$ cat config.mk
export PLATFORM = ihp-sg13g2
export DESIGN_NAME = rti_sequencer
export DESIGN_NICKNAME = d
export VERILOG_FILES = /design/src/rtl/rti_sequencer_pkg.sv /design/src/rtl/rti_sequencer.sv
export SDC_FILE = /design/constraint.sdc
export NUM_CORES = 1
export LEC_CHECK = 0
export ABC_AREA = 1
export ABC_CLOCK_PERIOD_IN_PS = 1350
export BUFFER_PORTS_ARGS = -buffer_cell sg13g2_buf_2
export CAP_MARGIN = 25
export CORE_MARGIN = 30
export CORE_UTILIZATION = 55
export DETAILED_ROUTE_END_ITERATION = 12
export GPL_TIMING_DRIVEN = 0
export PLACE_DENSITY = 0.95
export SLEW_MARGIN = 20
export SYNTH_ARGS = -nofsm -noshare
export SYNTH_HDL_FRONTEND = slang
export SYNTH_SLANG_ARGS = --single-unit
$ cat constraint.sdc
create_clock -name clk -period 1.35 [get_ports clk]
set_input_delay 0.405 -clock clk [delete_from_list [all_inputs] [get_ports clk]]
set_output_delay 0.405 -clock clk [all_outputs]
set_load 0.03 [all_outputs]
$ cat src/rtl/rti_sequencer_pkg.sv
// Shared types and widths for the RET/RTI unstacking sequencer.
package rti_sequencer_pkg;

  localparam int PC_W   = 32;
  localparam int FLAG_W = 3;
  localparam int DATA_W = 16;

  typedef enum logic [2:0] {
    ST_IDLE      = 3'd0,
    ST_POP_FLAGS = 3'd1,
    ST_POP_LO    = 3'd2,
    ST_POP_HI    = 3'd3,
    ST_CAP_HI    = 3'd4,
    ST_DONE      = 3'd5
  } seq_state_t;

endpackage

$ cat src/rtl/rti_sequencer.sv
// Pops flags (RTI only) and the return PC off the stack, then strobes the
// restored PC/flags into the core while holding the pipeline stalled.
module rti_sequencer
  import rti_sequencer_pkg::*;
(
  input  logic              clk,
  input  logic              rst,
  input  logic              ret,
  input  logic              rti,
  input  logic [DATA_W-1:0] memDataIn,
  output logic              pop,
  output logic              memRead,
  output logic              stall,
  output logic              flush,
  output logic              pcLoad,
  output logic [PC_W-1:0]   pcOut,
  output logic              flagLoad,
  output logic [FLAG_W-1:0] flagOut
);

  seq_state_t          r_state;
  logic                r_is_rti;
  logic                r_pop;
  logic                r_stall;
  logic                r_flush;
  logic                r_pc_load;
  logic                r_flag_load;
  logic [PC_W-1:0]     r_pc;
  logic [FLAG_W-1:0]   r_flag;

  // Outputs are registered alongside the state: each transition sets the
  // values that belong to the state being entered.
  always_ff @(posedge clk) begin
    if (rst) begin
      r_state     <= ST_IDLE;
      r_is_rti    <= 1'b0;
      r_pop       <= 1'b0;
      r_stall     <= 1'b0;
      r_flush     <= 1'b0;
      r_pc_load   <= 1'b0;
      r_flag_load <= 1'b0;
      r_pc        <= '0;
      r_flag      <= '0;
    end else begin
      r_pop       <= 1'b0;
      r_stall     <= 1'b1;
      r_flush     <= 1'b0;
      r_pc_load   <= 1'b0;
      r_flag_load <= 1'b0;
      case (r_state)
        ST_IDLE: begin
          if (rti) begin
            r_state  <= ST_POP_FLAGS;
            r_is_rti <= 1'b1;
            r_pop    <= 1'b1;
          end else if (ret) begin
            r_state  <= ST_POP_LO;
            r_is_rti <= 1'b0;
            r_pop    <= 1'b1;
          end else begin
            r_stall  <= 1'b0;
          end
        end
        ST_POP_FLAGS: begin
          r_state <= ST_POP_LO;
          r_pop   <= 1'b1;
        end
        ST_POP_LO: begin
          // Data returned here is the flags word popped one cycle earlier.
          if (r_is_rti) begin
            r_flag <= memDataIn[FLAG_W-1:0];
          end
          r_state <= ST_POP_HI;
          r_pop   <= 1'b1;
        end
        ST_POP_HI: begin
          r_pc[DATA_W-1:0] <= memDataIn;
          r_state          <= ST_CAP_HI;
        end
        ST_CAP_HI: begin
          r_pc[PC_W-1:DATA_W] <= memDataIn;
          r_state             <= ST_DONE;
          r_pc_load           <= 1'b1;
          r_flush             <= 1'b1;
          r_flag_load         <= r_is_rti;
        end
        ST_DONE: begin
          r_state <= ST_IDLE;
          r_stall <= 1'b0;
        end
        default: begin
          r_state <= ST_IDLE;
          r_stall <= 1'b0;
        end
      endcase
    end
  end

  assign pop      = r_pop;
  assign memRead  = r_pop;
  assign stall    = r_stall;
  assign flush    = r_flush;
  assign pcLoad   = r_pc_load;
  assign pcOut    = r_pc;
  assign flagLoad = r_flag_load;
  assign flagOut  = r_flag;

endmodule
==> out/metrics.csv, run 1 <==
stage,metric,value,unit
layout,Final nets,342,
setup_path,Critical-path top delay cell,dfrbpq_1,
synth,sequential fraction of the synthesis area,62.9,%
power,VDD IR max,4.23,mV
layout,fill count,255,
timing,final setup violation count,0,
cts,CTS buffer count,9,
synth,synthesized cell area,3350,sq um
detailed_routing,Iter 0 DRT Violations,93,
place,Final GP Congestion,0.514,
detailed_routing,final antenna-violating net count,0,
cts,"Setup Fix Bufs, Post-CTS",0,
global_route,vias in the first global route,1554,
cts,hold-fix buffers at CTS,0,
timing,final max-slew violation count,0,
setup_path,critical path endpoint category,register,
power,Pwr Density,609,nW/um^2
place,Placed Instances,311,
setup_path,FF-to-FF Start,r_state[0],
detailed_routing,Via density,5.07,
detailed_routing,DRT Wirelength,7640,microns
synth,top_reg_cell synth,dfrbpq_1,
cts,clock root cell,buf_4,
detailed_routing,WL/cell,23.5,microns
detailed_routing,number of remaining DRC errors,0,
floorplanning,# Taps,0,
place,post-detail-place hpwl,6260,microns
cts,# resized after CTS,0,
timing,Rel. slew slack,89.7,%
synth,Yosys reg bits,43,
global_route,largest net degree at the start of global routing,9,
layout,fraction of layout instances using a drive strength above 1,24.0,%
setup_path,Top delay family on crit path,simple AND/OR/NAND/NOR gates,
global_route,initial antenna violation count,0,
cts,CTS tree,built,
floorplanning,IO Count,61,
setup_path,Crit. Startpoint,r_state[0],
synth,post-synth cell types,17,
floorplanning,Die H,138,microns
timing,max-fanout violation count,0,
layout,post-route insts no fill,325,
power,net switching power figure,511,uW
place,pre-CTS setup slack,-0.00410,ns
layout,n_diodes,0,
floorplanning,Die ar.,19000,sq um
setup_path,max incr delay on CP,0.21,ns
power,Internal,2.18,mW
timing,Hold WS,0.290,ns
place,IO Port Bufs,59,
power,switching part of the total,19.0,%
place,Placement Cell Area,4260,sq um
cts,clock sinks,43,
synth,"area leader, netlist",dfrbpq_1,
cts,Max Root-Sink Buffers,2,
setup_path,type of the worst setup path,register to register,
setup_path,Crit path buffers/inverters,2,
cts,clock slew seen by the registers of the worst setup and hold paths,0.05,ns
synth,share of the synthesized area in the top cell type,62.9,%
setup_path,worst-path cell chain,"nor2_2, nand2_2, buf_4, buf_1, o21ai_1, a21oi_1",
power,Lkg Pwr,119,nW
timing,final-report hold violation count,0,
timing,Setup Skew,0.00332,ns
timing,worst-margin pin slew,0.257,ns
timing,Final WS setup,0.203,ns
timing,fmax,0.872,GHz
cts,H-tree levels,3,
floorplanning,Initial Util,56.9,%
floorplanning,Core Box Area,5880,sq um
detailed_routing,vias post-DR,1649,
setup_path,CP startpoint kind,register,
power,Total Power,2.69,mW
setup_path,worst-path maximum fanout,8,
synth,cells after synthesis,200,
floorplanning,Die W,138,microns
cts,worst skew pair latency,0.22,ns
synth,Syn Area/Cell,16.7,sq um
timing,final setup TNS,0,ns
global_route,Tot GR Track Use,5.49,%
detailed_routing,TritonRoute pass-1 iters,4,
global_route,global-route wire length before repair,11200,microns
synth,most common cell in the netlist,dfrbpq_1,
global_route,GRT Residual Overflow,0,
timing,Period minus WS final,1.15,ns
synth,Commonest cells post-synth,"43 x dfrbpq_1, 41 x inv_1, 35 x a21oi_1, 33 x o21ai_1, 11 x nor2_1",
power,Clk pwr share,19.9,%
floorplanning,FP Rows,20,
power,Comb power frac,11.3,%
synth,cells taking the most area after synthesis,"dfrbpq_1 63%, a21oi_1 9.5%, o21ai_1 8.9%",
setup_path,CP Data Required Time,1.45,ns
synth,Syn. warnings,1,
layout,Synth-to-Final Area Change,32.0,%
flow_run,max-cap violations,0,
power,sequential power share,68.8,%
worst_hold_path,Worst Hold Class,register to register,
timing,unrepaired setup endpoints after global routing,no,
run_status,status,"finished, final reports clean",
layout,Final Cell Area,4420,sq um
timing,final period utilization,84.9,%
worst_hold_path,hold_sp,pcOut[7],
layout,final core occ,75.2,%
setup_path,crit path DAT,1.25,ns
==> worst register-to-register path: stages (launching register included) <==
cell      delay (ns)
dfrbpq_1        0.21
nor2_2          0.16
nand2_2         0.18
buf_4           0.13
buf_1           0.15
o21ai_1         0.13
a21oi_1         0.06
==> power groups by stage <==
| stage | registers, mW | logic (mW) | clock network [mW] |
|---|---|---|---|
| floorplan | 1.93 | 0.122 | 0 |
| global placement | 1.87 | 0.287 | 0 |
| detailed placement | 1.87 | 0.303 | 0 |
| CTS | 1.85 | 0.306 | 0.549 |
| global route | 1.85 | 0.335 | 0.590 |
| finish | 1.85 | 0.305 | 0.536 |
==> cell families (layout without fill, tap and decap cells) <==
family	Yosys count	count (layout)	synth area share, %
buffers and inverters	55	138	10.4
AOI/OAI and AO/OA	68	68	18.4
DFF	43	43	62.9
and+or+nand+nor	33	33	8.02
other	1	43	0.217
==> cell type report <==
class	count	area [sq um]	share of cell area, %
Clock inverter	5	27.2	0.616
Inverter	42	230	5.22
Tie cell	43	312	7.06
Clock buffer	9	131	2.96
Multi-Input combinational cell	101	885	20.0
Timing Repair Buffer	69	608	13.8
Sequential cell	43	2110	47.7
Buffer	13	118	2.67
==> sequential cells by signal, indices dropped and copies added, names as in the netlist <==
name,flops
pcOut,32
flagLoad,1
r_is_rti,1
r_state,3
flagOut,3
pcLoad,1
stall,1
memRead,1
==> placed cells by master, fill, tap and decap left out <==
master / netlist / final
and2_1: 1 / 1
tiehi: 1 / 43
o21ai_1: 33 / 33
inv_1: 41 / 46
buf_2: 5 / 64
buf_4: 2 / 11
inv_2: 1 / 1
nor3_1: 3 / 3
dfrbpq_1: 43 / 43
nand2_2: 1 / 1
nor2b_1: 1 / 1
nand2_1: 8 / 8
a21oi_1: 35 / 35
buf_1: 6 / 16
nand3_1: 7 / 7
nor2_1: 11 / 11
nor2_2: 1 / 1
==> final timing paths <==
| check | cells after the start | slack [ns] | endpoint |
|---|---|---|---|
| max | 6 | 0.20 | pcOut[30] |
| min | 2 | 0.29 | pcOut[7] |
| max reg2reg | 6 | 0.20 | pcOut[30] |
| min reg2reg | 2 | 0.29 | pcOut[7] |
==> metal layers <==
| layer | GRT usage, % | wire [microns] | up-vias | share of wire [%] |
|---|---|---|---|---|
| Metal3 | 7.82 | 3110 | 71 | 41 |
| Metal2 | 15.0 | 4190 | 702 | 55 |
| Metal1 | - | - | 874 | - |
| Metal5 | 0 | 1 | - | 0.013 |
| Metal4 | 0 | 334 | 2 | 4.4 |
Note: power is estimated with default switching activity, not from simulation.
==> inputs of run 2 (changes only) <==
--- a/config.mk
+++ b/config.mk
@@ -6,14 +6,14 @@
 export NUM_CORES = 1
 export LEC_CHECK = 0
 export ABC_AREA = 1
-export ABC_CLOCK_PERIOD_IN_PS = 1350
+export ABC_CLOCK_PERIOD_IN_PS = 1100
 export BUFFER_PORTS_ARGS = -buffer_cell sg13g2_buf_2
 export CAP_MARGIN = 25
 export CORE_MARGIN = 30
-export CORE_UTILIZATION = 55
+export CORE_UTILIZATION = 51
 export DETAILED_ROUTE_END_ITERATION = 12
 export GPL_TIMING_DRIVEN = 0
-export PLACE_DENSITY = 0.95
+export PLACE_DENSITY = 0.92
 export SLEW_MARGIN = 20
 export SYNTH_ARGS = -nofsm -noshare
 export SYNTH_HDL_FRONTEND = slang
==> constraint.sdc (replaced) <==
create_clock -name clk -period 1.1 [get_ports clk]
set_input_delay 0.33 -clock clk [delete_from_list [all_inputs] [get_ports clk]]
set_output_delay 0.33 -clock clk [all_outputs]
set_load 0.03 [all_outputs]
==> run 2 against run 1 <==
Hold slack lost 0.0061 ns. Highest routed layer is now Metal4. First-iteration DRC count up 19%. Sequential power rose by 23%. Sequential share of layout area decreased by 0.73 points.
==> out/metrics.csv, run 2 (same netlist as run 1, synthesis figures left out) <==
stage,metric,value,unit
layout,n_diodes,0,
setup_path,crit path DAT,1.16,ns
floorplanning,Initial Util,52.3,%
detailed_routing,routed wl Metal4,174,microns
power,Lkg Pwr,143,nW
setup_path,max incr delay on CP,0.19,ns
timing,final setup violation count,0,
power,Total Power,3.33,mW
timing,worst-margin pin slew,0.238,ns
global_route,GRT Residual Overflow,0,
place,IO Port Bufs,59,
cts,clock sinks,43,
floorplanning,Die W,141,microns
setup_path,critical path endpoint category,register,
cts,Max Root-Sink Buffers,2,
setup_path,worst-path maximum fanout,8,
detailed_routing,WL/cell,23.6,microns
place,pre-CTS setup slack,-0.200,ns
timing,Rel. slew slack,90.5,%
cts,worst skew pair latency,0.23,ns
timing,Final WS setup,0.0365,ns
detailed_routing,Metal3 wire len,2890,microns
setup_path,worst-path cell chain,"buf_2, inv_2, buf_1, buf_1, buf_1, o21ai_1, a21oi_1",
detailed_routing,Via density,4.89,
floorplanning,IO Count,61,
floorplanning,FP Rows,21,
detailed_routing,TritonRoute pass-1 iters,4,
layout,"commonest non-fill, non-tap cell in the layout",buf_2,
power,Pwr Density,741,nW/um^2
global_route,Tot GR Track Use,5.35,%
layout,post-route insts no fill,333,
detailed_routing,Metal2 wire length,4800,microns
setup_path,Top delay family on crit path,buffers and inverters,
place,Final GP Congestion,0.500,
detailed_routing,final antenna-violating net count,0,
floorplanning,# Taps,0,
setup_path,Critical-path top delay cell,buf_1,
place,post-detail-place hpwl,6410,microns
layout,final core occ,70.1,%
floorplanning,Core Box Area,6400,sq um
setup_path,CP Data Required Time,1.19,ns
layout,fraction of layout instances using a drive strength above 1,25.2,%
flow_run,max-cap violations,0,
place,Placed Instances,311,
detailed_routing,DRT Wirelength,7860,microns
setup_path,CP startpoint kind,input pin,
timing,Setup Skew,0.00361,ns
layout,Final nets,350,
run_status,status,"finished, final reports clean",
detailed_routing,number of remaining DRC errors,0,
power,VDD IR max,4.02,mV
floorplanning,Die H,141,microns
global_route,largest net degree at the start of global routing,9,
setup_path,Crit path buffers/inverters,5,
cts,clock slew seen by the registers of the worst setup and hold paths,0.04,ns
setup_path,type of the worst setup path,input pin to register,
detailed_routing,vias post-DR,1630,
cts,H-tree levels,3,
timing,final period utilization,96.7,%
layout,most frequent cells in the layout,"69 x buf_2, 45 x inv_1, 43 x dfrbpq_1, 43 x tiehi, 35 x a21oi_1",
global_route,vias in the first global route,1621,
detailed_routing,Iter 0 DRT Violations,111,
timing,final-report hold violation count,0,
timing,Period minus WS final,1.06,ns
cts,CTS buffer count,9,
timing,max-fanout violation count,0,
timing,final max-slew violation count,0,
layout,max reg flops,32,
global_route,initial antenna violation count,0,
cts,clock root cell,buf_4,
worst_hold_path,Worst Hold Class,input pin to register,
timing,fmax,0.940,GHz
layout,fill count,314,
cts,CTS tree,built,
layout,Synth-to-Final Area Change,34.0,%
setup_path,most frequent cell on the critical path,buf_1,
floorplanning,Die ar.,19900,sq um
global_route,global-route wire length before repair,11200,microns
timing,Hold WS,0.283,ns
cts,hold-fix buffers at CTS,0,
run 2: cell types whose count changed in the layout (fill, tap and decap cells not counted), sizes merged:
| cell | change |
|---|---|
| buf | +8 |
run 2: area by class of cell:
cell class | instances | area, sq um | share of cell area [%]
clock inverter | 5 | 27.2 | 0.607
multi-input combinational | 101 | 885 | 19.7
clock buffer | 9 | 131 | 2.91
buffer | 13 | 118 | 2.63
sequential | 43 | 2110 | 46.9
tie | 43 | 312 | 6.96
inverter | 42 | 232 | 5.18
timing repair buffer | 77 | 675 | 15.0
run 2: per-layer routing:
metal   global-route usage (%)  vias to the layer above  share of wire, %
Metal1                       -                      888                 -
Metal2                    15.3                      700                61
Metal3                    7.08                       42                37
Metal4                       0                        0               2.2
Metal5                       0                        -                 0
run 2: worst paths after layout:
kind                                    to  startpoint  slack [ns]  depth (start not counted)
worst max-delay path             pcOut[25]         rst        0.04                          7
worst max register to register   pcOut[28]  r_state[1]        0.05                          5
worst min-delay path            r_state[0]         rst        0.28                          2
worst min register to register   pcOut[15]   pcOut[15]        0.29                          2
run 2: power by group:
part           internal [mW]  switching, mW
Sequential              2.24         0.0358
Combinational          0.135          0.254
Clock                  0.314          0.350
run 2: worst reg2reg max path, stage by stage (launching register included):
cell	delay (ns)
dfrbpq_1	0.22
nor2_2	0.16
nand2_2	0.13
buf_2	0.12
buf_1	0.17
a21oi_1	0.13
run 2: metrics by stage:
step	TNS [ns]	cell area [sq um]
2_1_floorplan	0	3650
3_3_place_gp	0	4190
3_5_place_dp	-3.63	4260
4_1_cts	0	4430
5_1_grt	-0.0757	4490
6_report	0	4490
run 2: what timing repair did:
item,CTS,global route
gates cloned,0,0
endpoints found under the setup margin,10,23
pin swaps,1,2
resized for setup,1,5
setup buffers,2,6
==> inputs of run 3 (changes only) <==
--- a/config.mk
+++ b/config.mk
@@ -5,15 +5,15 @@
 export SDC_FILE = /design/constraint.sdc
 export NUM_CORES = 1
 export LEC_CHECK = 0
-export ABC_AREA = 1
 export ABC_CLOCK_PERIOD_IN_PS = 1100
-export BUFFER_PORTS_ARGS = -buffer_cell sg13g2_buf_2
+export BUFFER_PORTS_ARGS = -buffer_cell sg13g2_buf_4
 export CAP_MARGIN = 25
 export CORE_MARGIN = 30
-export CORE_UTILIZATION = 51
+export CORE_UTILIZATION = 52
 export DETAILED_ROUTE_END_ITERATION = 12
 export GPL_TIMING_DRIVEN = 0
 export PLACE_DENSITY = 0.92
+export SETUP_SLACK_MARGIN = 0.15
 export SLEW_MARGIN = 20
 export SYNTH_ARGS = -nofsm -noshare
 export SYNTH_HDL_FRONTEND = slang
==> run 3 against run 2 <==
First-iteration DRC count is 17% lower. Clock power is 2% higher. Hold slack worse by 0.011 ns. Die area is 3.2% higher. Non-clock buffer count is 2 lower. Via count is 4.7% lower. Core utilization is 9.3 points higher. Critical path depth stayed put. Maximum frequency is 2.8% higher. Critical endpoint is now pcOut[1]. Largest power group unchanged.
==> out/metrics.csv, run 3 <==
stage,metric,value,unit
synth,Commonest cells post-synth,"51 x nor2b_1, 43 x dfrbpq_1, 35 x mux2_1, 6 x buf_1",
setup_path,reg2reg setup slack,0.11,ns
power,net switching power figure,579,uW
synth,Syn Area/Cell,21.4,sq um
cts,H-tree levels,3,
cts,clock sinks,43,
detailed_routing,Iter 0 DRT Violations,92,
floorplanning,# Taps,0,
layout,n_diodes,0,
synth,cells after synthesis,168,
timing,Final WS setup,0.0660,ns
synth,cells taking the most area after synthesis,"dfrbpq_1 58%, mux2_1 18%, nor2b_1 13%",
power,Internal,2.72,mW
setup_path,worst-path cell chain,"buf_2, buf_8, buf_2, buf_2, buf_4, nor2b_1, mux2_1",
cts,hold-fix buffers at CTS,0,
layout,Final nets,316,
power,VDD IR max,5.99,mV
global_route,Tot GR Track Use,5.75,%
place,Placement Cell Area,4840,sq um
timing,Period minus WS final,1.03,ns
floorplanning,IO Count,61,
place,pre-CTS setup slack,-0.243,ns
cts,Max Root-Sink Buffers,2,
power,Clk pwr share,20.6,%
detailed_routing,final antenna-violating net count,0,
synth,most common cell in the netlist,nor2b_1,
layout,fraction of layout instances using a drive strength above 1,30.4,%
detailed_routing,TritonRoute pass-1 iters,4,
cts,CTS tree,built,
power,Lkg Pwr,132,nW
synth,top_reg_cell synth,dfrbpq_1,
synth,post-synth cell types,23,
cts,CTS buffer count,9,
cts,clock root cell,buf_4,
layout,"commonest non-fill, non-tap cell in the layout",buf_4,
layout,Synth-to-Final Area Change,44.4,%
global_route,initial antenna violation count,0,
setup_path,CP startpoint kind,input pin,
detailed_routing,number of remaining DRC errors,0,
floorplanning,Die ar.,20500,sq um
setup_path,FF-to-FF End,pcOut[9],
timing,final setup violation count,0,
floorplanning,Die W,143,microns
detailed_routing,DRT Wirelength,9000,microns
setup_path,max incr delay on CP,0.15,ns
layout,Final Cell Area,5200,sq um
global_route,vias in the first global route,1636,
synth,Syn. warnings,1,
setup_path,most frequent cell on the critical path,buf_2,
setup_path,type of the worst setup path,input pin to register,
place,post-detail-place hpwl,6410,microns
worst_hold_path,Hold Crit Endpoint,r_is_rti,
cts,clock slew seen by the registers of the worst setup and hold paths,0.05,ns
timing,fmax,0.967,GHz
timing,final period utilization,94.0,%
place,Placed Instances,279,
cts,worst skew pair latency,0.23,ns
power,sequential power share,67.5,%
layout,final core occ,79.4,%
worst_hold_path,Hold Crit Depth,3,
timing,final-report hold violation count,0,
global_route,global-route wire length before repair,12300,microns
floorplanning,Core Box Area,6550,sq um
synth,share of the synthesized area in the top cell type,58.5,%
layout,post-route insts no fill,299,
setup_path,critical path endpoint category,register,
place,IO Port Bufs,59,
worst_hold_path,hold_sp,rti,
global_route,GRT Residual Overflow,0,
power,Pwr Density,633,nW/um^2
synth,sequential fraction of the synthesis area,58.5,%
detailed_routing,WL/cell,30.1,microns
setup_path,crit path DAT,1.14,ns
floorplanning,Die H,143,microns
worst_hold_path,Worst Hold Class,input pin to register,
timing,worst-margin pin slew,0.253,ns
detailed_routing,Via density,5.19,
power,switching part of the total,17.6,%
global_route,largest net degree at the start of global routing,9,
floorplanning,Initial Util,55.0,%
layout,max reg flops,32,
synth,"area leader, netlist",dfrbpq_1,
place,Final GP Congestion,0.499,
floorplanning,FP Rows,21,
layout,most frequent cells in the layout,"70 x buf_4, 51 x nor2b_1, 43 x tiehi, 38 x dfrbpq_1, 35 x mux2_1",
synth,synthesized cell area,3600,sq um
timing,Rel. slew slack,89.9,%
timing,final max-slew violation count,0,
synth,Yosys reg bits,43,
setup_path,r2r worst-path depth,6,
timing,unrepaired setup endpoints after global routing,yes,
timing,max-fanout violation count,0,
setup_path,worst-path maximum fanout,8,
run_status,status,"finished, final reports clean",
setup_path,CP Data Required Time,1.20,ns
setup_path,Crit. Startpoint,rst,
timing,final setup TNS,0,ns
power,Comb power frac,11.9,%
flow_run,max-cap violations,0,
setup_path,Critical-path top delay cell,mux2_1,
detailed_routing,vias post-DR,1553,
setup_path,FF-to-FF Start,r_state[2],
timing,Setup Skew,0.00791,ns
[run 3: cell count changes after synthesis, sizes merged, moves of 2 or more]
| cell | delta |
|---|---|
| nor2b | +50 |
| inv | -39 |
| mux2 | +35 |
| a21oi | -33 |
| o21ai | -32 |
| nor2 | -9 |
| nand2 | -7 |
| nand3 | -6 |
| nor4 | +4 |
| and2 | +2 |
[run 3: cell families after synthesis]
family / count (synthesis) / synth area share (%)
buffers and inverters: 16 / 4.69
DFF: 43 / 58.5
muxes: 35 / 17.6
other: 1 / 0.202
and+or+nand+nor: 70 / 18.2
AOI/OAI and AO/OA: 3 / 0.756
[run 3: worst max path at each step]
stage	to	slack [ns]	cells past startpoint
finish	pcOut[1]	0.07	7
global placement	pcOut[28]	0.14	4
global route	pcOut[9]	0.06	6
detailed placement	pcOut[6]	-0.24	7
CTS	pcOut[11]	0.12	6
floorplan	pcOut[5]	0.24	5
[run 3: final cells by class]
cell class              instances  area, sq um
inverters                       3         16.3
clock buffers                   9          131
clock inverters                 5         27.2
fillers                       241         1350
repair buffers                 75         1090
plain buffers                  13          187
multi-input cells             108         1320
flip-flops and latches         43         2120
tie cells                      43          312
[run 3: per-layer routing]
layer	global-route usage, %	vias to the layer above	wire [microns]
Metal1	-	807	-
Metal5	0	-	0
Metal3	8.29	40	3460
Metal4	0	0	189
Metal2	15.5	706	5360
[run 3: power groups by stage]
stage               sequential [mW]  combinational [mW]  clock, mW
floorplan                      2.28               0.162          0
global placement               2.24               0.328          0
detailed placement             2.24               0.343          0
CTS                            2.22               0.373      0.685
global route                   2.23               0.418      0.738
finish                         2.22               0.394      0.678
[run 3: timing repair]
item | in CTS | in global routing
resized for setup | 19 | 9
setup endpoints to repair | 32 | 32
setup buffers | 6 | 0
hold endpoints to repair | 0 | 0
pin swaps | 1 | 0
[run 3: critical path: cells and delay by family]
| family | cells | cell delay (ns) |
|---|---|---|
| mux | 1 | 0.15 |
| simple gates | 1 | 0.12 |
| buf+inv | 5 | 0.55 |
[run 3: stage by stage]
step	total power, mW	hold slack (ns)
final	3.30	0.272
after global routing	3.38	0.249
after CTS	3.28	0.266
after detailed placement	2.59	0.291
after global placement	2.57	0.280
after floorplan	2.44	0.267
